This design was run with modified .lib files in place of the original ASAP7 PDK's. Gate delays, capacitances and power were changed (see the excerpt below), so these are not the results of the original ASAP7. The PDK's .lef, .gds and wire RC files are unchanged.

`src/rtl/fsmc_bus_ctrl.sv`:
```
// FSMC transaction controller: turns front-end address/data/read events into a single
// req/ack handshake on one of NUM_MODULES user modules, with timeout and error counting.
module fsmc_bus_ctrl #(
    parameter int                    ADDR_WIDTH  = 18,
    parameter int                    DATA_WIDTH  = 16,
    parameter int                    NUM_MODULES = 2,
    parameter int                    TIMEOUT     = 8,
    parameter logic [DATA_WIDTH-1:0] ERR_WORD    = 16'hDEAD
) (
    input  logic                                    clk,
    input  logic                                    rst_n,
    input  logic [2**(ADDR_WIDTH-DATA_WIDTH)-1:0]   bus_cs,
    input  logic                                    bus_addr_en,
    input  logic [DATA_WIDTH-1:0]                   bus_data,
    input  logic                                    bus_wdata_vld,
    input  logic                                    bus_rd_act,
    output logic [DATA_WIDTH-1:0]                   mcu_rdata,
    output logic [NUM_MODULES-1:0]                  slv_req,
    output logic                                    slv_we,
    output logic [DATA_WIDTH-1:0]                   slv_addr,
    output logic [DATA_WIDTH-1:0]                   slv_wdata,
    input  logic [NUM_MODULES-1:0]                  slv_ack,
    input  logic [NUM_MODULES-1:0][DATA_WIDTH-1:0]  slv_rdata,
    output logic                                    busy,
    output logic                                    err_pulse,
    output logic [7:0]                              err_cnt
);
    localparam int CS_W  = 2**(ADDR_WIDTH-DATA_WIDTH);
    localparam int IDX_W = (CS_W > 1) ? $clog2(CS_W) : 1;
    localparam int CNT_W = $clog2(TIMEOUT);

    typedef enum logic [1:0] {IDLE, ADDR, WREQ, RREQ} state_t;

    state_t                 state, state_nxt;
    logic [IDX_W-1:0]       idx, idx_nxt, cs_idx;
    logic                   vld, vld_nxt, cs_vld;
    logic [CNT_W-1:0]       cnt, cnt_nxt;
    logic                   rd_q, rd_rise;
    logic                   ack_sel;
    logic [DATA_WIDTH-1:0]  rdata_sel;
    logic [DATA_WIDTH-1:0]  rdata_nxt, addr_nxt, wdata_nxt;
    logic                   we_nxt, err_nxt;
    logic [NUM_MODULES-1:0] req_nxt;

    assign rd_rise = bus_rd_act & ~rd_q;

    // Lowest set bit of bus_cs wins; ack/rdata are muxed from the latched index.
    always_comb begin
        cs_idx = '0;
        for (int i = CS_W - 1; i >= 0; i--)
            if (bus_cs[i]) cs_idx = IDX_W'(i);
        cs_vld    = (bus_cs != '0) && (int'(cs_idx) < NUM_MODULES);
        ack_sel   = 1'b0;
        rdata_sel = '0;
        for (int m = 0; m < NUM_MODULES; m++)
            if (int'(idx) == m) begin
                ack_sel   = slv_ack[m];
                rdata_sel = slv_rdata[m];
            end
    end

    always_comb begin
        state_nxt = state;
        idx_nxt   = idx;
        vld_nxt   = vld;
        cnt_nxt   = cnt;
        rdata_nxt = mcu_rdata;
        addr_nxt  = slv_addr;
        wdata_nxt = slv_wdata;
        we_nxt    = slv_we;
        err_nxt   = 1'b0;
        case (state)
            IDLE: if (bus_addr_en) begin
                addr_nxt = bus_data; idx_nxt = cs_idx; vld_nxt = cs_vld;
                state_nxt = ADDR;
            end
            ADDR: begin
                if (bus_addr_en) begin
                    addr_nxt = bus_data; idx_nxt = cs_idx; vld_nxt = cs_vld;
                end else if (bus_wdata_vld) begin
                    if (vld) begin
                        wdata_nxt = bus_data; we_nxt = 1'b1; cnt_nxt = '0;
                        state_nxt = WREQ;
                        err_nxt   = rd_rise;   // simultaneous read loses to the write
                    end else begin
                        err_nxt = 1'b1; state_nxt = IDLE;
                    end
                end else if (rd_rise) begin
                    if (vld) begin
                        we_nxt = 1'b0; cnt_nxt = '0; state_nxt = RREQ;
                    end else begin
                        err_nxt = 1'b1; rdata_nxt = ERR_WORD; state_nxt = IDLE;
                    end
                end
            end
            WREQ, RREQ: begin
                cnt_nxt = cnt + 1'b1;
                if (ack_sel) begin
                    if (state == RREQ) rdata_nxt = rdata_sel;
                    state_nxt = IDLE;
                    if (bus_addr_en) begin
                        addr_nxt = bus_data; idx_nxt = cs_idx; vld_nxt = cs_vld;
                        state_nxt = ADDR;
                    end
                end else if (bus_addr_en) begin
                    err_nxt  = 1'b1;
                    addr_nxt = bus_data; idx_nxt = cs_idx; vld_nxt = cs_vld;
                    state_nxt = ADDR;
                end else if (cnt == CNT_W'(TIMEOUT - 1)) begin
                    err_nxt = 1'b1;
                    if (state == RREQ) rdata_nxt = ERR_WORD;
                    state_nxt = IDLE;
                end
            end
            default: state_nxt = IDLE;
        endcase
        req_nxt = '0;
        for (int m = 0; m < NUM_MODULES; m++)
            req_nxt[m] = ((state_nxt == WREQ) || (state_nxt == RREQ)) && (int'(idx_nxt) == m);
    end

    always_ff @(posedge clk or negedge rst_n) begin
        if (!rst_n) begin
            state     <= IDLE;
            idx       <= '0;
            vld       <= 1'b0;
            cnt       <= '0;
            rd_q      <= 1'b0;
            mcu_rdata <= '0;
            slv_req   <= '0;
            slv_we    <= 1'b0;
            slv_addr  <= '0;
            slv_wdata <= '0;
            busy      <= 1'b0;
            err_pulse <= 1'b0;
            err_cnt   <= '0;
        end else begin
            state     <= state_nxt;
            idx       <= idx_nxt;
            vld       <= vld_nxt;
            cnt       <= cnt_nxt;
            rd_q      <= bus_rd_act;
            mcu_rdata <= rdata_nxt;
            slv_req   <= req_nxt;
            slv_we    <= we_nxt;
            slv_addr  <= addr_nxt;
            slv_wdata <= wdata_nxt;
            busy      <= (state_nxt == WREQ) || (state_nxt == RREQ);
            err_pulse <= err_nxt;
            if (err_nxt && (err_cnt != 8'hFF)) err_cnt <= err_cnt + 8'd1;
        end
    end
endmodule

```
`config.mk`:
```
export PLATFORM = asap7
export DESIGN_NAME = fsmc_bus_ctrl
export DESIGN_NICKNAME = d
export VERILOG_FILES = /design/src/rtl/fsmc_bus_ctrl.sv
export SDC_FILE = /design/constraint.sdc
export NUM_CORES = 1
export LEC_CHECK = 0
export ABC_AREA = 0
export BUFFER_PORTS_ARGS = -buffer_cell BUFx2_ASAP7_75t_R
export CORE_AREA = 3 3 13.9 14.1
export CORNER = TC
export DETAILED_ROUTE_END_ITERATION = 10
export DIE_AREA = 0 0 16.9 17.1
export GPL_TIMING_DRIVEN = 0
export PLACE_DENSITY = 0.78
export SLEW_MARGIN = 0
export SYNTH_ARGS = -nofsm -noshare
export SYNTH_HDL_FRONTEND = slang
export SYNTH_SLANG_ARGS = --single-unit
export TC_NLDM_LIB_FILES = /design/modified/asap7sc7p5t_AO_RVT_TT_nldm_211120.lib /design/modified/asap7sc7p5t_INVBUF_RVT_TT_nldm_220122.lib /design/modified/asap7sc7p5t_OA_RVT_TT_nldm_211120.lib /design/modified/asap7sc7p5t_SIMPLE_RVT_TT_nldm_211120.lib /design/modified/asap7sc7p5t_SEQ_RVT_TT_nldm_220123.lib
```
`constraint.sdc`:
```
# times in ps, capacitances in fF
create_clock -name clk -period 584 [get_ports clk]
set_input_delay 29.2 -clock clk [delete_from_list [all_inputs] [get_ports clk]]
set_output_delay 29.2 -clock clk [all_outputs]
set_load 10 [all_outputs]
```
`asap7_excerpts/config.mk`:
```
# Some lines of asap7/config.mk
# A value set with ?= is a default, which the design's own settings replace.
export DONT_USE_CELLS          = *x1p*_ASAP7* *xp*_ASAP7*
export DONT_USE_CELLS          += SDF* ICG*
export MIN_ROUTING_LAYER       ?= M2
export MIN_CLK_ROUTING_LAYER   ?= M4
export MAX_ROUTING_LAYER       ?= M7
```
`asap7_excerpts/tech.lef`:
```
# Some lines of asap7/lef/asap7_tech_1x_201209.lef
LAYER M2
  TYPE ROUTING ;
  DIRECTION HORIZONTAL ;
  WIDTH 0.018 ;
  PITCH 0.045 0.036 ;
END M2
LAYER M3
  TYPE ROUTING ;
  DIRECTION VERTICAL ;
  PITCH 0.036 ;
  WIDTH 0.018 ;
END M3
LAYER M4
  TYPE ROUTING ;
  DIRECTION HORIZONTAL ;
  PITCH 0.048 ;
  WIDTH 0.024 ;
END M4
LAYER M5
  TYPE ROUTING ;
  DIRECTION VERTICAL ;
  PITCH 0.048 ;
  WIDTH 0.024 ;
END M5
LAYER M6
  TYPE ROUTING ;
  DIRECTION HORIZONTAL ;
  PITCH 0.064 ;
  WIDTH 0.032 ;
END M6
LAYER M7
  TYPE ROUTING ;
  DIRECTION VERTICAL ;
  PITCH 0.064 ;
  WIDTH 0.032 ;
  TYPE ROUTING ;
  DIRECTION VERTICAL ;
END M7
# Some lines of asap7/lef/asap7sc7p5t_28_R_1x_220121a.lef
SITE asap7sc7p5t
  CLASS CORE ;
  SIZE 0.054 BY 0.270 ;
END asap7sc7p5t
```
`asap7_excerpts/setRC.tcl`:
```
# Some lines of asap7/setRC.tcl
# kohm/um and fF/um, for estimates until the routed wires are extracted.
set_layer_rc -layer M2 -resistance 4.62311E-02 -capacitance 1.84542E-01
set_layer_rc -layer M3 -resistance 3.63251E-02 -capacitance 1.53955E-01
set_layer_rc -layer M4 -resistance 2.03083E-02 -capacitance 1.89434E-01
set_layer_rc -layer M5 -resistance 1.93005E-02 -capacitance 1.71593E-01
set_layer_rc -layer M6 -resistance 1.18619E-02 -capacitance 1.76146E-01
set_layer_rc -layer M7 -resistance 1.25311E-02 -capacitance 1.47030E-01
set_wire_rc -signal -resistance 3.23151E-02 -capacitance 1.73323E-01
set_wire_rc -clock -resistance 5.13971E-02 -capacitance 1.44549E-01
```
`asap7_excerpts/modified/cells.lib`:
```
/* modified .lib: these are not the original PDK's values */
/* Excerpt of the modified library that the flow read. It holds, for a selection of cell families,
   the type with the most total area after synthesis of run 1. Some cells of the worst setup path
   after synthesis of run 1 are included. Delay tables are given for some arcs of that path, cut to
   the rows and columns near its slews and loads. Of an arc's conditions, only those that set its
   delay on the path are kept. The other tables are samples, cut to their first index points. Units
   and nominal conditions, the same in each file, are given once. Everything else is left out. */
/* /design/modified/asap7sc7p5t_AO_RVT_TT_nldm_211120.lib (modified) */
library (asap7sc7p5t_AO_RVT_TT_nldm_211120) {
  delay_model : table_lookup;
  capacitive_load_unit (1,ff);
  leakage_power_unit : "1pW";
  time_unit : "1ps";
  voltage_unit : "1V";
  nom_voltage : 0.7;
  lu_table_template (delay_template_7x7_x1) {
    variable_1 : input_net_transition;
    variable_2 : total_output_net_capacitance;
  }
  power_lut_template (power_template_7x7_x1) {
    variable_1 : input_transition_time;
    variable_2 : total_output_net_capacitance;
  }
  cell (AO21x1_ASAP7_75t_R) {
    area : 0.08748;
    leakage_power () {
      value : 97.0664;
    }
    pin (Y) {
      direction : output;
      function : "(A1 * A2) + (B)";
      internal_power () {
        related_pin : "B";
        when : "(!A1 * !A2)";
        rise_power (power_template_7x7_x1) {
          index_1 ("5, 10");
          index_2 ("0.72, 1.44, 2.88");
          values ( \
            "0.134426, 0.139818, 0.144232", \
            "0.128893, 0.13398, 0.138557" \
          );
        }
      }
    }
    pin (A1) {
      direction : input;
      capacitance : 0.795116;
    }
    pin (A2) {
      direction : input;
      capacitance : 0.815129;
    }
    pin (B) {
      direction : input;
      capacitance : 0.816154;
    }
  }
  cell (AO21x2_ASAP7_75t_R) {
    area : 0.10206;
    pin (Y) {
      direction : output;
      function : "(A1 * A2) + (B)";
      timing () {
        related_pin : "B";
        timing_sense : positive_unate;
        timing_type : combinational;
        when : "(!A1 * A2)";
        cell_fall (delay_template_7x7_x1) {
          index_1 ("5, 10, 20");
          index_2 ("2.88, 5.76, 11.52");
          values ( \
            "26.834, 32.1855, 41.5617", \
            "28.0045, 33.3543, 42.7333", \
            "30.4076, 35.7596, 45.138" \
          );
        }
      }
    }
    pin (A1) {
      direction : input;
      capacitance : 0.795565;
    }
    pin (A2) {
      direction : input;
      capacitance : 0.817674;
    }
    pin (B) {
      direction : input;
      capacitance : 0.818598;
    }
  }
  cell (AO221x1_ASAP7_75t_R) {
    area : 0.1458;
    pin (Y) {
      direction : output;
      function : "(A1 * A2) + (B1 * B2) + (C)";
      timing () {
        related_pin : "B1";
        timing_sense : positive_unate;
        timing_type : combinational;
        when : "(A1 * !A2 * B2 * !C)";
        cell_fall (delay_template_7x7_x1) {
          index_1 ("5, 10, 20");
          index_2 ("1.44, 2.88");
          values ( \
            "28.345, 33.8509", \
            "29.5, 35.0136", \
            "31.9742, 37.4874" \
          );
        }
      }
    }
    pin (A1) {
      direction : input;
      capacitance : 0.674831;
    }
    pin (A2) {
      direction : input;
      capacitance : 0.625777;
    }
    pin (B1) {
      direction : input;
      capacitance : 0.740505;
    }
    pin (B2) {
      direction : input;
      capacitance : 0.693484;
    }
    pin (C) {
      direction : input;
      capacitance : 0.688771;
    }
  }
  cell (AOI22x1_ASAP7_75t_R) {
    area : 0.1458;
    pin (Y) {
      direction : output;
      function : "(!A1 * !B1) + (!A1 * !B2) + (!A2 * !B1) + (!A2 * !B2)";
      timing () {
        related_pin : "A2";
        timing_sense : negative_unate;
        timing_type : combinational;
        when : "(A1 * !B1 * B2)";
        cell_rise (delay_template_7x7_x1) {
          index_1 ("5, 10, 20");
          index_2 ("0.72, 1.44, 2.88");
          values ( \
            "10.5995, 13.3221, 18.6389", \
            "11.945, 14.6963, 20.0004", \
            "14.8353, 17.5755, 22.9347" \
          );
        }
      }
    }
    pin (A1) {
      direction : input;
      capacitance : 1.53189;
    }
    pin (A2) {
      direction : input;
      capacitance : 1.72382;
    }
    pin (B1) {
      direction : input;
      capacitance : 1.39776;
    }
    pin (B2) {
      direction : input;
      capacitance : 1.60353;
    }
  }
}
/* /design/modified/asap7sc7p5t_INVBUF_RVT_TT_nldm_220122.lib (modified) */
library (asap7sc7p5t_INVBUF_RVT_TT_nldm_211120) {
  lu_table_template (delay_template_7x7_x1) {
    variable_1 : input_net_transition;
    variable_2 : total_output_net_capacitance;
  }
  cell (BUFx2_ASAP7_75t_R) {
    area : 0.0729;
    leakage_power () {
      value : 117.326;
    }
    pin (Y) {
      direction : output;
      function : "A";
    }
    pin (A) {
      direction : input;
      capacitance : 0.68922;
    }
  }
  cell (BUFx6f_ASAP7_75t_R) {
    area : 0.1458;
    pin (Y) {
      direction : output;
      function : "A";
      timing () {
        related_pin : "A";
        timing_sense : positive_unate;
        timing_type : combinational;
        cell_fall (delay_template_7x7_x1) {
          index_1 ("5, 10, 20, 40");
          index_2 ("5.76, 11.52");
          values ( \
            "12.8541, 15.5235", \
            "14.1547, 16.8296", \
            "16.67, 19.3452", \
            "21.0176, 23.7857" \
          );
        }
      }
    }
    pin (A) {
      direction : input;
      capacitance : 1.5517;
    }
  }
  cell (INVx1_ASAP7_75t_R) {
    area : 0.04374;
    leakage_power () {
      value : 46.5545;
    }
    pin (Y) {
      direction : output;
      function : "!A";
      timing () {
        related_pin : "A";
        timing_sense : negative_unate;
        timing_type : combinational;
        cell_rise (delay_template_7x7_x1) {
          index_1 ("5, 10");
          index_2 ("0.72, 1.44, 2.88");
          values ( \
            "5.24943, 7.47935, 11.8374", \
            "6.61151, 8.82808, 13.1578" \
          );
        }
      }
    }
    pin (A) {
      direction : input;
      capacitance : 0.675722;
    }
  }
}
/* /design/modified/asap7sc7p5t_OA_RVT_TT_nldm_211120.lib (modified) */
library (asap7sc7p5t_OA_RVT_TT_nldm_211120) {
  lu_table_template (delay_template_7x7_x1) {
    variable_1 : input_net_transition;
    variable_2 : total_output_net_capacitance;
  }
  cell (OA21x2_ASAP7_75t_R) {
    area : 0.10206;
    leakage_power () {
      value : 220.499;
    }
    pin (Y) {
      direction : output;
      function : "(A1 * B) + (A2 * B)";
      timing () {
        related_pin : "A1";
        timing_sense : positive_unate;
        timing_type : combinational;
        cell_rise (delay_template_7x7_x1) {
          index_1 ("5, 10, 20");
          index_2 ("1.44, 2.88, 5.76");
          values ( \
            "14.9348, 17.546, 22.0782", \
            "16.0116, 18.6211, 23.1477", \
            "18.3555, 20.9253, 25.4599" \
          );
        }
      }
    }
    pin (A1) {
      direction : input;
      capacitance : 0.682261;
    }
    pin (A2) {
      direction : input;
      capacitance : 0.719416;
    }
    pin (B) {
      direction : input;
      capacitance : 0.704364;
    }
  }
}
/* /design/modified/asap7sc7p5t_SIMPLE_RVT_TT_nldm_211120.lib (modified) */
library (asap7sc7p5t_SIMPLE_RVT_TT_nldm_211120) {
  lu_table_template (delay_template_7x7_x1) {
    variable_1 : input_net_transition;
    variable_2 : total_output_net_capacitance;
  }
  power_lut_template (power_template_7x7_x1) {
    variable_1 : input_transition_time;
    variable_2 : total_output_net_capacitance;
  }
  cell (AND2x2_ASAP7_75t_R) {
    area : 0.08748;
    leakage_power () {
      value : 182.739;
    }
    pin (Y) {
      direction : output;
      function : "(A * B)";
      timing () {
        related_pin : "A";
        timing_sense : positive_unate;
        timing_type : combinational;
        cell_fall (delay_template_7x7_x1) {
          index_1 ("5, 10, 20");
          index_2 ("1.44, 2.88");
          values ( \
            "11.5953, 13.4119", \
            "12.6005, 14.4731", \
            "14.7434, 16.5483" \
          );
        }
      }
      internal_power () {
        related_pin : "B";
        rise_power (power_template_7x7_x1) {
          index_1 ("5, 10, 20");
          index_2 ("1.44, 2.88, 5.76");
          values ( \
            "0.145331, 0.15191, 0.158647", \
            "0.142523, 0.149031, 0.155922", \
            "0.137467, 0.141244, 0.147254" \
          );
        }
      }
    }
    pin (A) {
      direction : input;
      capacitance : 0.705656;
    }
    pin (B) {
      direction : input;
      capacitance : 0.76843;
    }
  }
  cell (MAJx2_ASAP7_75t_R) {
    area : 0.13122;
    leakage_power () {
      value : 129.783;
    }
    pin (Y) {
      direction : output;
      function : "(A * B) + (A * C) + (B * C)";
      timing () {
        related_pin : "A";
        timing_sense : positive_unate;
        timing_type : combinational;
        cell_rise (delay_template_7x7_x1) {
          index_1 ("5, 10, 20");
          index_2 ("1.44, 2.88, 5.76");
          values ( \
            "19.6258, 23.1084, 29.0215", \
            "20.9618, 24.4374, 30.3502", \
            "23.8913, 27.3533, 33.2654" \
          );
        }
      }
    }
    pin (A) {
      direction : input;
      capacitance : 0.752999;
    }
    pin (B) {
      direction : input;
      capacitance : 1.42091;
    }
    pin (C) {
      direction : input;
      capacitance : 1.20835;
    }
  }
  cell (NAND2x1_ASAP7_75t_R) {
    area : 0.08748;
    leakage_power () {
      value : 53.8289;
    }
    pin (Y) {
      direction : output;
      function : "(!A) + (!B)";
      timing () {
        related_pin : "A";
        timing_sense : negative_unate;
        timing_type : combinational;
        cell_rise (delay_template_7x7_x1) {
          index_1 ("5, 10, 20");
          index_2 ("0.72, 1.44");
          values ( \
            "7.26397, 9.33891", \
            "8.46475, 10.6078", \
            "11.0255, 13.1281" \
          );
        }
      }
    }
    pin (A) {
      direction : input;
      capacitance : 1.22783;
    }
    pin (B) {
      direction : input;
      capacitance : 1.22801;
    }
  }
  cell (NOR2x1_ASAP7_75t_R) {
    area : 0.08748;
    leakage_power () {
      value : 56.6233;
    }
    pin (Y) {
      direction : output;
      function : "(!A * !B)";
      timing () {
        related_pin : "A";
        timing_sense : negative_unate;
        timing_type : combinational;
        cell_rise (delay_template_7x7_x1) {
          index_1 ("5, 10, 20");
          index_2 ("0.72, 1.44");
          values ( \
            "6.36236, 8.28569", \
            "7.39311, 9.33163", \
            "9.02966, 11.1867" \
          );
        }
      }
    }
    pin (A) {
      direction : input;
      capacitance : 1.02139;
    }
    pin (B) {
      direction : input;
      capacitance : 1.03752;
    }
  }
  cell (OR3x1_ASAP7_75t_R) {
    area : 0.08748;
    leakage_power () {
      value : 69.1505;
    }
    pin (Y) {
      direction : output;
      function : "(A) + (B) + (C)";
      timing () {
        related_pin : "A";
        timing_sense : positive_unate;
        timing_type : combinational;
        cell_rise (delay_template_7x7_x1) {
          index_1 ("5, 10, 20");
          index_2 ("0.72, 1.44, 2.88");
          values ( \
            "10.3777, 12.7647, 17.3009", \
            "11.6847, 14.0672, 18.6106", \
            "13.9272, 16.3155, 20.8639" \
          );
        }
      }
    }
    pin (A) {
      direction : input;
      capacitance : 0.780792;
    }
    pin (B) {
      direction : input;
      capacitance : 0.730042;
    }
    pin (C) {
      direction : input;
      capacitance : 0.730419;
    }
  }
  cell (TIEHIx1_ASAP7_75t_R) {
    area : 0.04374;
    leakage_power () {
      value : 0.868065;
    }
    pin (H) {
      direction : output;
      function : "1";
    }
  }
  cell (XNOR2x2_ASAP7_75t_R) {
    area : 0.16038;
    leakage_power () {
      value : 175.037;
    }
    pin (Y) {
      direction : output;
      function : "(A * B) + (!A * !B)";
      timing () {
        related_pin : "A";
        timing_sense : positive_unate;
        timing_type : combinational;
        when : "B";
        cell_rise (delay_template_7x7_x1) {
          index_1 ("5, 10");
          index_2 ("1.44, 2.88, 5.76");
          values ( \
            "11.1721, 13.0575, 16.2954", \
            "11.7611, 13.6463, 16.8849" \
          );
        }
      }
    }
    pin (A) {
      direction : input;
      capacitance : 1.0991;
    }
    pin (B) {
      direction : input;
      capacitance : 1.06259;
    }
  }
}
/* /design/modified/asap7sc7p5t_SEQ_RVT_TT_nldm_220123.lib (modified) */
library (asap7sc7p5t_SEQ_RVT_TT_nldm_220123) {
  lu_table_template (delay_template_7x7) {
    variable_1 : input_net_transition;
    variable_2 : total_output_net_capacitance;
  }
  power_lut_template (passive_power_template_7x1) {
    variable_1 : input_transition_time;
  }
  cell (DFFASRHQNx1_ASAP7_75t_R) {
    area : 0.37908;
    leakage_power () {
      value : 334.724;
    }
    pin (QN) {
      direction : output;
      function : "IQN";
      timing () {
        related_pin : "CLK";
        timing_sense : non_unate;
        timing_type : rising_edge;
        cell_fall (delay_template_7x7) {
          index_1 ("5, 10");
          index_2 ("1.44, 2.88, 5.76");
          values ( \
            "35.4611, 41.0018, 49.1936", \
            "36.5133, 42.0567, 50.2484" \
          );
        }
      }
    }
    pin (CLK) {
      direction : input;
      capacitance : 0.680462;
      internal_power () {
        when : "(!D * !RESETN * !SETN * !QN)";
        rise_power (passive_power_template_7x1) {
          index_1 ("5, 10, 20");
          values ( \
            "0.264344, 0.261467, 0.256636" \
          );
        }
      }
    }
    pin (D) {
      direction : input;
      capacitance : 0.825668;
    }
    pin (RESETN) {
      direction : input;
      capacitance : 1.08749;
    }
    pin (SETN) {
      direction : input;
      capacitance : 1.58679;
    }
    ff (IQN,IQNN) {
      clear : "!SETN";
      clocked_on : "CLK";
      next_state : "!D";
      preset : "!RESETN";
    }
  }
}
```
# results with the modified .lib
Use of the excerpt's cells after synthesis of run 1
{ "synth_cells_by_type": {"columns": ["lib_cell", "count", "total_area_um2"], "rows": [
  ["DFFASRHQNx1", 69, 26.157],
  ["AO21x1", 69, 6.036],
  ["AND2x2", 46, 4.024],
  ["INVx1", 70, 3.062],
  ["OR3x1", 23, 2.012],
  ["OA21x2", 19, 1.939],
  ["NAND2x1", 17, 1.487],
  ["BUFx2", 13, 0.948],
  ["XNOR2x2", 4, 0.642],
  ["NOR2x1", 6, 0.525],
  ["AOI22x1", 2, 0.292],
  ["BUFx6f", 2, 0.292],
  ["AO221x1", 1, 0.146],
  ["MAJx2", 1, 0.131],
  ["AO21x2", 1, 0.102],
  ["TIEHIx1", 1, 0.044],
  ["types not in the excerpt (15)", 38, 4.039],
  ["all cells", 382, 51.876]
]} }

Slew, load and delay along the worst setup path after synthesis of run 1
No wires, ideal clock.
{ "synth_path_start": {"path_type": "register -> register", "launch_clk_at_ps": 0.0} }
{ "synth_arcs": {"columns": ["lib_cell", "pins", "edges", "in_slew_ps", "load_cap_fF", "arc_delay_ps"], "rows": [
  ["DFFASRHQNx1", "CLK to QN", "rise to fall", 0.0, 1.55, 34.8],
  ["BUFx6f", "A to Y", "fall to fall", 17.4, 8.11, 17.1],
  ["AND2x2", "A to Y", "fall to fall", 9.9, 0.82, 11.8],
  ["AO21x2", "B to Y", "fall to fall", 4.7, 3.79, 28.4],
  ["AO221x1", "B1 to Y", "fall to fall", 17.7, 1.55, 31.8],
  ["BUFx6f", "A to Y", "fall to fall", 16.5, 9.60, 17.6],
  ["AO21x1", "A2 to Y", "fall to fall", 11.1, 1.72, 23.0],
  ["AOI22x1", "A2 to Y", "fall to rise", 15.6, 0.83, 14.0]
]} }
{ "synth_capture": {"arrival_time_ps": 178.5, "t_required_ps": 567.0, "slack_ps": 388.4} }

# results with the modified .lib
==> impl_results.md, run 1 <==
* Clk root buf: BUFx4
* Clk network pwr share at 14.3%
* Max-cap viol count at 0
* Sw frac at 50.78%
* FF-to-FF End: mcu_rdata[8]
* TNS Setup at 0 ps
* Router iterations before antenna repair at 4
* Worst Path Arrival at 241 ps
* Via count at 4035
* Number of global-route vias before repair at 3968
* Design area at 68.23 µm²
* Boundary pin count at 120
* Starting Density at 44.25%
* GRT M2 Usage at 9.594%
* DRC viols at 0
* Final setup margin at 377.5 ps
* Drt first-iter violations at 124
* Vias per cell at 6.022
* Flop2flop setup slack at 378 ps
* Commonest non-fill, non-tap cell in the layout: BUFx2
* Endpoints failing setup at 0
* Internal power component at 325.4 µW
* Post-Route Skew at 3.641 ps
* Fmax at 4.843 GHz
* Sequential power share at 31.6%
* Reg clk slew, reported paths at 21 ps
* Place WS at 377.4 ps
* Worst-Skew Late Latency at 47 ps
* M2 WL at 396 µm
* Min-Delay Path Class: in -> async
* Power share of the combinational group at 54.1%
* Library cells used by synthesis at 31
* H-tree Lvls at 3
* Status: finished, final reports clean
* Cells after DPL at 649
* Cts bufs inserted at 9
* Synthesized flop and latch total at 69
* Synth Warn # at 1
* Worst Path Max Fanout at 10
* Post-detailed-routing wire length at 1.353 mm
* Post-Syn Area per Cell at 0.1358 µm²
* Final hold viol count at 0
* Lkg Pwr at 46.67 nW
* Final period util at 35.36%
* Worst-margin pin slew at 80.47 ps
* Maximum VDD drop at 0.004488 V
* Routability congestion estimate at 0.5465
* R2R depth at 7
* Critical Path RT at 618 ps
* Worst setup EP type: flip-flop
* # diodes at 0
* ANT nets after route at 0
* Synthesized cell area at 51.88 µm²
* Global-route wire length before repair at 2.073 mm
* CP Launch Type: flip-flop
* Slew headroom at 74.85%
* Largest net degree at the start of global routing at 70
* GRT Total Usage at 5.626%
* Most frequent cells in the layout: BUFx2, INVx1, AO21x1, DFFASRHQNx1, TIEHIx1
* Die width at 16.90 µm
* Proportion of layout cells with a drive suffix above 1 at 40.17%
* Synth area leaders: DFFASRHQNx1, AO21x1, AND2x2, INVx1, OR3x1
* Clock buffer depth at 2
* Area Overhead vs Synth at 31.53%
* Post-layout instance count excluding filler cells at 670
* DP Area at 65.86 µm²
* Critical path class: reg -> reg
* Gr busiest metal: M3
* GRT overflow at 0
* Wire length on M4 at 218 µm
* Total power at 661.2 µW
* Share of the synthesized area in the top cell type at 50.42%
* Gate Count Post-Synth at 382
* Final slew viol count at 0
* Clock Sinks at 69
* Min Tclk post-route at 206.5 ps
* Sw power at 335.8 µW
* TritonCTS clock tree: built
* Die area at 289.0 µm²
* Power density cells at 9691 nW/µm²
* RSZ-0062 raised after global routing: no
* Num rows at 40
* Avg WL per Cell at 2.019 µm
* Yosys top cell by area: DFFASRHQNx1
* Die Ht at 17.10 µm
* Final nets at 644
* M3 wire len at 618 µm
* Core ar. at 117.2 µm²
* Sequential area share after synthesis at 50.42%
* M4 Track Usage GR at 4.387%
* Reg2reg start: idx[0]
* Hpwl dp at 1.100 mm
* Port bufs at 119
* Hold-fix buffers at CTS at 2
* M3 usage at 10.57%
* Post-cts repair resize count at 0
* Setup bufs post-CTS at 0
## worst max-delay path by stage
stage,slack (ps),cells after the start,startpoint,endpoint
floorplan,388,7,idx[0],err_cnt[5]
CTS,378,7,idx[0],err_cnt[0]
detailed placement,377,7,bus_wdata_vld,err_cnt[5]
global placement,379,7,idx[0],err_cnt[5]
finish,378,7,idx[0],mcu_rdata[8]
global route,371,7,idx[0],mcu_rdata[6]
## kinds of logic (layout without fill, tap and decap cells)
kind of cell    count (synthesis)  after routing  share of synthesized area (%)
xor+xnor                        4              4                          1.237
compound gates                105            105                          19.45
fa+ha+maj                       1              1                         0.2530
buf+inv                        91            231                          9.219
simple gates                  111            111                          19.34
other cells                     1             69                        0.08432
flops                          69             69                          50.42
## through the flow
stage          utilization, %  hold WS, ps
2_1_floorplan               -        16.29
3_3_place_gp            56.18        37.27
3_5_place_dp            56.18        37.49
4_1_cts                 57.50        7.162
5_1_grt                 58.21        6.269
6_report                58.21        5.681
## sequential cells by signal, indices dropped and copies added, names as in the netlist
signal / count
busy: 1
cnt: 3
state: 1
slv_addr: 16
err_pulse: 1
err_cnt: 8
slv_req: 2
rd_q: 1
idx: 2
slv_wdata: 16
mcu_rdata: 16
slv_we: 1
vld: 1
## worst max-delay path, stage by stage (launching register included)
cell and delay (ps):
DFFASRHQNx1 39, BUFx6f 17, INVx3 12, AO21x2 28
AND4x2 31, NOR2x1 22, BUFx3 26, OAI21x1 12
## power groups by stage
stage | registers, mW | logic (mW) | clock network (mW)
6_report | 0.209 | 0.358 | 0.0945
4_1_cts | 0.209 | 0.360 | 0.0958
3_5_place_dp | 0.213 | 0.359 | 0
5_1_grt | 0.212 | 0.371 | 0.101
3_3_place_gp | 0.212 | 0.357 | 0
2_1_floorplan | 0.209 | 0.289 | 0
## metal layers
layer / vias to the layer above / share of wire (%)
M1: 1554 / -
M2: 2108 / 29
M3: 280 / 46
M4: 93 / 16
M5: 0 / 8.8
M6: 0 / 0
M7: - / 0
## final cells by class
cell class	instances	area [µm²]
Buffer	19	1.589
Clock buffer	9	0.9185
Tie cell	69	3.018
Inverter	72	3.193
Sequential cell	69	26.16
Timing Repair Buffer	124	9.652
Tap cell	80	2.333
Clock inverter	7	0.4811
Fill cell	636	48.99
Multi-Input combinational cell	221	20.89
## synth_stat cells
master and number:
XNOR2x2 4, AND2x2 46, OR5x1 2, AND4x2 1, BUFx2 13, AO221x1 1
NAND2x1 17, AO21x2 1, MAJx2 1, BUFx6f 2, INVx1 70, AOI211x1 1
AO21x1 69, NOR2x1 6, OR4x1 5, AOI21x1 3, TIEHIx1 1, NOR3x1 1
AND4x1 1, INVx3 1, OA211x2 1, OR3x1 23, OA21x2 19, NAND3x1 1
DFFASRHQNx1 69, AND3x1 3, OAI21x1 8, BUFx3 4, AOI22x1 2, OR2x2 5
INVx2 1
(Power assumes the default switching activity.)
==> inputs of run 2 (changes only) <==
Clock period 584 ps to 210 ps, I/O delays scaled along.
# results with the modified .lib
==> impl_results.md, run 2 (synthesized netlist as in run 1, its figures left out) <==
* Final hold viol count at 0 (unchanged)
* Routability congestion estimate at 0.5465 (unchanged)
* Final period util at 97.65% (+62 points)
* Cells after DPL at 649 (unchanged)
* Core ar. at 117.2 µm² (unchanged)
* Power density cells at 26150 nW/µm² (+170%)
* Clk root buf: BUFx4
* Hold depth at 4
* Area Overhead vs Synth at 36.37%
* DP Area at 65.86 µm² (unchanged)
* Max-cap viol count at 0 (unchanged)
* Sw frac at 50.72% (-0.064 points)
* Port bufs at 119 (unchanged)
* Reg clk slew, reported paths at 21 ps (about the same)
* Clk network pwr share at 14.2% (about the same)
* TritonCTS clock tree: built
* Die width at 16.90 µm (unchanged)
* Post-detailed-routing wire length at 1.383 mm (+2.2%)
* CP Launch Type: flip-flop
* Commonest non-fill, non-tap cell in the layout: BUFx2
* Hpwl dp at 1.100 mm (unchanged)
* FF-to-FF End: err_cnt[0]
* Starting Density at 44.25% (unchanged)
* CP endpoint: err_cnt[0]
* Final setup margin at 4.925 ps (-372.6 ps)
* Fmax at 4.876 GHz (+0.69%)
* Top flop regs: mcu_rdata x16, slv_addr x16, slv_wdata x16
* Design area at 70.74 µm² (+3.7%)
* Min-Delay Path Class: in -> reg
* Boundary pin count at 120 (unchanged)
* Critical path class: reg -> reg
* Global-route wire length before repair at 2.148 mm (+3.6%)
* Status: finished, final reports clean
* Endpoints failing setup at 0 (unchanged)
* RSZ-0062 raised after global routing: yes
* Internal power component at 911.6 µW (+180%)
* Via count at 4185 (+3.7%)
* Avg WL per Cell at 1.964 µm (-2.7%)
* Vias per cell at 5.945 (-1.3%)
* Most frequent cells in the layout: BUFx2, INVx1, AO21x1, DFFASRHQNx1, TIEHIx1
* GRT Total Usage at 5.796% (+0.17 points)
* # diodes at 0 (unchanged)
* Critical Path RT at 246 ps (-372 ps)
* DRC viols at 0 (unchanged)
* Final nets at 678 (+5.3%)
* Post-Route Skew at 3.647 ps (+0.005590 ps)
* Reg2reg start: idx[0]
* Worst-margin pin slew at 124.7 ps (+44.23 ps)
* Util after Layout at 60.35% (+2.1 points)
* GRT overflow at 0 (unchanged)
* ANT nets after route at 0 (unchanged)
* Largest net degree at the start of global routing at 70 (unchanged)
* Total power at 1.850 mW (+180%)
* Sw power at 938.3 µW (+180%)
* Place WS at 3.742 ps (-373.6 ps)
* Die area at 289.0 µm² (unchanged)
* Number of global-route vias before repair at 4148 (+4.5%)
* Clock Sinks at 69 (unchanged)
* TNS Setup at 0 ps (unchanged)
* Sequential power share at 31.4% (-0.2 points)
* Maximum VDD drop at 0.01313 V (+190%)
* H-tree Lvls at 3 (unchanged)
* Final slew viol count at 0 (unchanged)
* Worst hold slack at 3.872 ps (-1.809 ps)
* Power share of the combinational group at 54.3% (+0.2 points)
* Lkg Pwr at 49.18 nW (+5.4%)
* Clock buffer depth at 2 (unchanged)
* Num rows at 40 (unchanged)
* Critical Path Source: idx[0]
* Worst-Skew Late Latency at 47 ps (about the same)
* Worst Path Arrival at 241 ps (about the same)
* Router iterations before antenna repair at 4 (unchanged)
* Die Ht at 17.10 µm (unchanged)
* Proportion of layout cells with a drive suffix above 1 at 43.59% (+3.4 points)
* Post-layout instance count excluding filler cells at 704 (+5.1%)
* Slew headroom at 61.03% (-14 points)
* Min Tclk post-route at 205.1 ps (-1.424 ps)
* Worst Path Max Fanout at 10 (unchanged)
* R2R depth at 7 (unchanged)
* Cts bufs inserted at 9 (unchanged)
* Flop2flop setup slack at 5 ps (-373 ps)
* Drt first-iter violations at 88 (-29%)
* Worst setup EP type: flip-flop
* Fill cell count at 613 (-3.6%)
run 2: routing by layer:
layer,global-route usage (%),wire [µm],share of wire (%),vias to the layer above
M3,11.26,646,47,291
M7,0,0,0,-
M4,4.225,210,15,89
M1,-,-,-,1622
M5,3.033,108,7.8,0
M2,10.08,419,30,2183
M6,0,0,0,0
run 2: power groups by stage:
stage                     Clock [mW]  Sequential (mW)  Combinational, mW
after floorplan                    0            0.581              0.804
after global placement             0            0.589              0.992
after detailed placement           0            0.592              0.998
after CTS                      0.266            0.582               1.01
after global routing           0.280            0.590               1.04
final                          0.263            0.582               1.01
run 2: how the worst min path moves through the flow:
stage / start / to
5_1_grt: bus_data[2] / slv_addr[2]
4_1_cts: bus_data[9] / slv_addr[9]
3_5_place_dp: bus_rd_act / rd_q
2_1_floorplan: rst_n / busy
3_3_place_gp: bus_rd_act / rd_q
6_report: bus_data[2] / slv_addr[2]
run 2: final cells by class:
class / instances / area [µm²] / area share (%)
tie cells: 69 / 3.018 / 4.266
clock inverters: 7 / 0.4811 / 0.6801
flip-flops and latches: 69 / 26.16 / 36.97
clock buffers: 9 / 0.9185 / 1.298
repair buffers: 158 / 11.97 / 16.92
multi-input cells: 221 / 21.01 / 29.70
plain buffers: 19 / 1.662 / 2.350
inverters: 72 / 3.193 / 4.514
well taps: 80 / 2.333 / 3.298
run 2: what timing repair did:
| action | CTS | global route |
|---|---|---|
| endpoints found under the setup margin | 0 | 14 |
| endpoints found under the hold margin | 42 | 26 |
| resized for setup | 0 | 4 |
| setup buffers | 0 | 1 |
| hold buffers | 33 | 3 |
run 2: worst max-delay path, stage by stage (launching register included):
cell	delay, ps
DFFASRHQNx1	38
BUFx6f	17
INVx3	11
AO21x2	31
AO221x1	34
BUFx6f	18
AOI21x1	25
XNOR2x2	16
==> inputs of run 3 (changes only) <==
Settings changed: PLACE_DENSITY 0.78 to 0.79.
# results with the modified .lib
==> impl_results.md, run 3 (synthesized netlist as in run 1, its figures left out) <==
* Critical Path RT at 245 ps (about the same)
* DRC viols at 0 (unchanged)
* Final setup margin at 1.054 ps (-3.872 ps)
* Via count at 4257 (+1.7%)
* Core ar. at 117.2 µm² (unchanged)
* Post-layout instance count excluding filler cells at 705 (+0.14%)
* TritonCTS clock tree: built
* Commonest non-fill, non-tap cell in the layout: BUFx2
* Worst Path Arrival at 244 ps (+3 ps)
* Worst-margin pin slew at 89.03 ps (-35.67 ps)
* Clock Sinks at 69 (unchanged)
* Sw frac at 50.95% (+0.23 points)
* Routability congestion estimate at 0.5343 (-2.2%)
* FF-to-FF End: err_cnt[0]
* Router iterations before antenna repair at 4 (unchanged)
* Sequential power share at 31.2% (-0.2 points)
* Top cell family by delay on the critical path: compound AO/OA/AOI/OAI gates
* Critical path class: reg -> reg
* Die width at 16.90 µm (unchanged)
* Clock buffer depth at 2 (unchanged)
* CP bufs+invs at 2 (-1)
* Cts bufs inserted at 9 (unchanged)
* Number of global-route vias before repair at 4093 (-1.3%)
* Final nets at 679 (+0.15%)
* Total power at 1.867 mW (+0.94%)
* Endpoints failing setup at 0 (unchanged)
* Slowest cell delay on critical path at 39 ps (about the same)
* CP Launch Type: flip-flop
* Fmax at 4.786 GHz (-1.9%)
* Power density cells at 26160 nW/µm² (about the same)
* Maximum VDD drop at 0.01398 V (+6.5%)
* Post-Route Skew at 3.207 ps (-0.4400 ps)
* Worst Path Max Fanout at 10 (unchanged)
* Final period util at 99.50% (+1.8 points)
* GRT Total Usage at 5.747% (-0.050 points)
* Crit-path slowest cell: DFFASRHQNx1
* ANT nets after route at 0 (unchanged)
* Top flop regs: mcu_rdata x16, slv_addr x16, slv_wdata x16
* Num rows at 40 (unchanged)
* H-tree Lvls at 3 (unchanged)
* Vias per cell at 6.038 (+1.6%)
* Power share of the combinational group at 53.8% (-0.5 points)
* Final slew viol count at 0 (unchanged)
* Hpwl dp at 1.097 mm (-0.31%)
* Worst setup EP type: flip-flop
* Flop2flop setup slack at 1 ps (-4 ps)
* R2R depth at 7 (unchanged)
* Fill cell count at 632 (+3.1%)
* Cells after DPL at 649 (unchanged)
* Clk root buf: BUFx4
* Reg clk slew, reported paths at 21 ps (about the same)
* M3 usage at 10.78% (-0.48 points)
* Largest net degree at the start of global routing at 70 (unchanged)
* Post-detailed-routing wire length at 1.404 mm (+1.5%)
* Place WS at 4.479 ps (+0.7370 ps)
* Util after Layout at 60.90% (+0.55 points)
* Sw power at 951.3 µW (+1.4%)
* Boundary pin count at 120 (unchanged)
* Drt first-iter violations at 128 (+45%)
* Die area at 289.0 µm² (unchanged)
* Slew headroom at 72.18% (+11 points)
* DP Area at 65.86 µm² (unchanged)
* M4 Track Usage GR at 4.292% (+0.068 points)
* Starting Density at 44.25% (unchanged)
* Status: finished, final reports clean
* Final hold viol count at 0 (unchanged)
* RSZ-0062 raised after global routing: yes
* Crit-path cells: BUFx6f > AND2x2 > AO21x2 > AO221x1 > BUFx6f > AOI21x1 > XNOR2x2
* GRT M2 Usage at 10.22% (+0.14 points)
* Min-Delay Path Class: in -> async
* Avg WL per Cell at 1.991 µm (+1.4%)
* Proportion of layout cells with a drive suffix above 1 at 43.84% (+0.25 points)
* Lkg Pwr at 49.42 nW (+0.49%)
* CP dominant cell by count: BUFx6f
* Gr busiest metal: M3
* Max-cap viol count at 0 (unchanged)
* # diodes at 0 (unchanged)
* Port bufs at 119 (unchanged)
* Worst-Skew Late Latency at 47 ps (about the same)
* Min Tclk post-route at 208.9 ps (+3.872 ps)
* Design area at 71.38 µm² (+0.91%)
* GRT overflow at 0 (unchanged)
* Global-route wire length before repair at 2.133 mm (-0.70%)
* Reg2reg start: idx[0]
* Most frequent cells in the layout: BUFx2, INVx1, AO21x1, DFFASRHQNx1, TIEHIx1
* Area Overhead vs Synth at 37.60%
* Die Ht at 17.10 µm (unchanged)
* Internal power component at 916.0 µW (+0.47%)
* Clk network pwr share at 15.0% (+0.8 points)
-- run 3: power groups by stage --
stage               Combinational (mW)  Sequential (mW)  Clock [mW]
finish                            1.01            0.582       0.280
global route                      1.04            0.590       0.296
CTS                               1.01            0.583       0.283
detailed placement               0.997            0.593           0
global placement                 0.991            0.589           0
floorplan                        0.804            0.581           0
-- run 3: per-layer routing --
layer  wire length [µm]  share of wire [%]
M2                  426                 30
M3                  638                 45
M4                  219                 16
M5                  119                8.5
M6                    0                  0
M7                    0                  0
-- run 3: worst max-delay path by stage --
stage / start / endpoint / slack, ps / depth (start not counted)
floorplan: idx[0] / err_cnt[5] / 14 / 7
global placement: idx[0] / err_cnt[5] / 5 / 7
detailed placement: idx[0] / err_cnt[5] / 4 / 7
CTS: idx[0] / err_cnt[0] / 3 / 7
global route: idx[0] / err_cnt[6] / -3 / 7
finish: idx[0] / err_cnt[0] / 1 / 7
-- run 3: final cells by class --
cell class | instances | area, µm² | share of cell area (%)
Inverter | 72 | 3.193 | 4.473
Timing Repair Buffer | 159 | 12.16 | 17.03
Clock buffer | 9 | 0.9185 | 1.287
Buffer | 19 | 1.648 | 2.308
Tap cell | 80 | 2.333 | 3.268
Clock inverter | 7 | 1.006 | 1.409
Multi-Input combinational cell | 221 | 20.95 | 29.35
Tie cell | 69 | 3.018 | 4.228
Sequential cell | 69 | 26.16 | 36.64
-- run 3: worst register-to-register path, stage by stage, from the launching register on --
cell,delay (ps)
DFFASRHQNx1,39
BUFx6f,17
AND2x2,15
AO21x2,30
AO221x1,35
BUFx6f,18
AOI21x1,28
XNOR2x2,17
-- run 3: repair_timing --
item | in CTS | in global routing
setup buffers | 0 | 1
hold endpoints to repair | 42 | 21
setup endpoints to repair | 0 | 14
hold buffers | 34 | 3
gates resized for setup | 0 | 2
-- run 3: per-stage QoR --
stage / TNS, ps / hold WS (ps)
after detailed placement: 0 / 18.81
after global placement: 0 / 18.61
after global routing: -6.288 / 0.6561
after floorplan: 0 / -2.409
final: 0 / 1.761
after CTS: 0 / 1.652
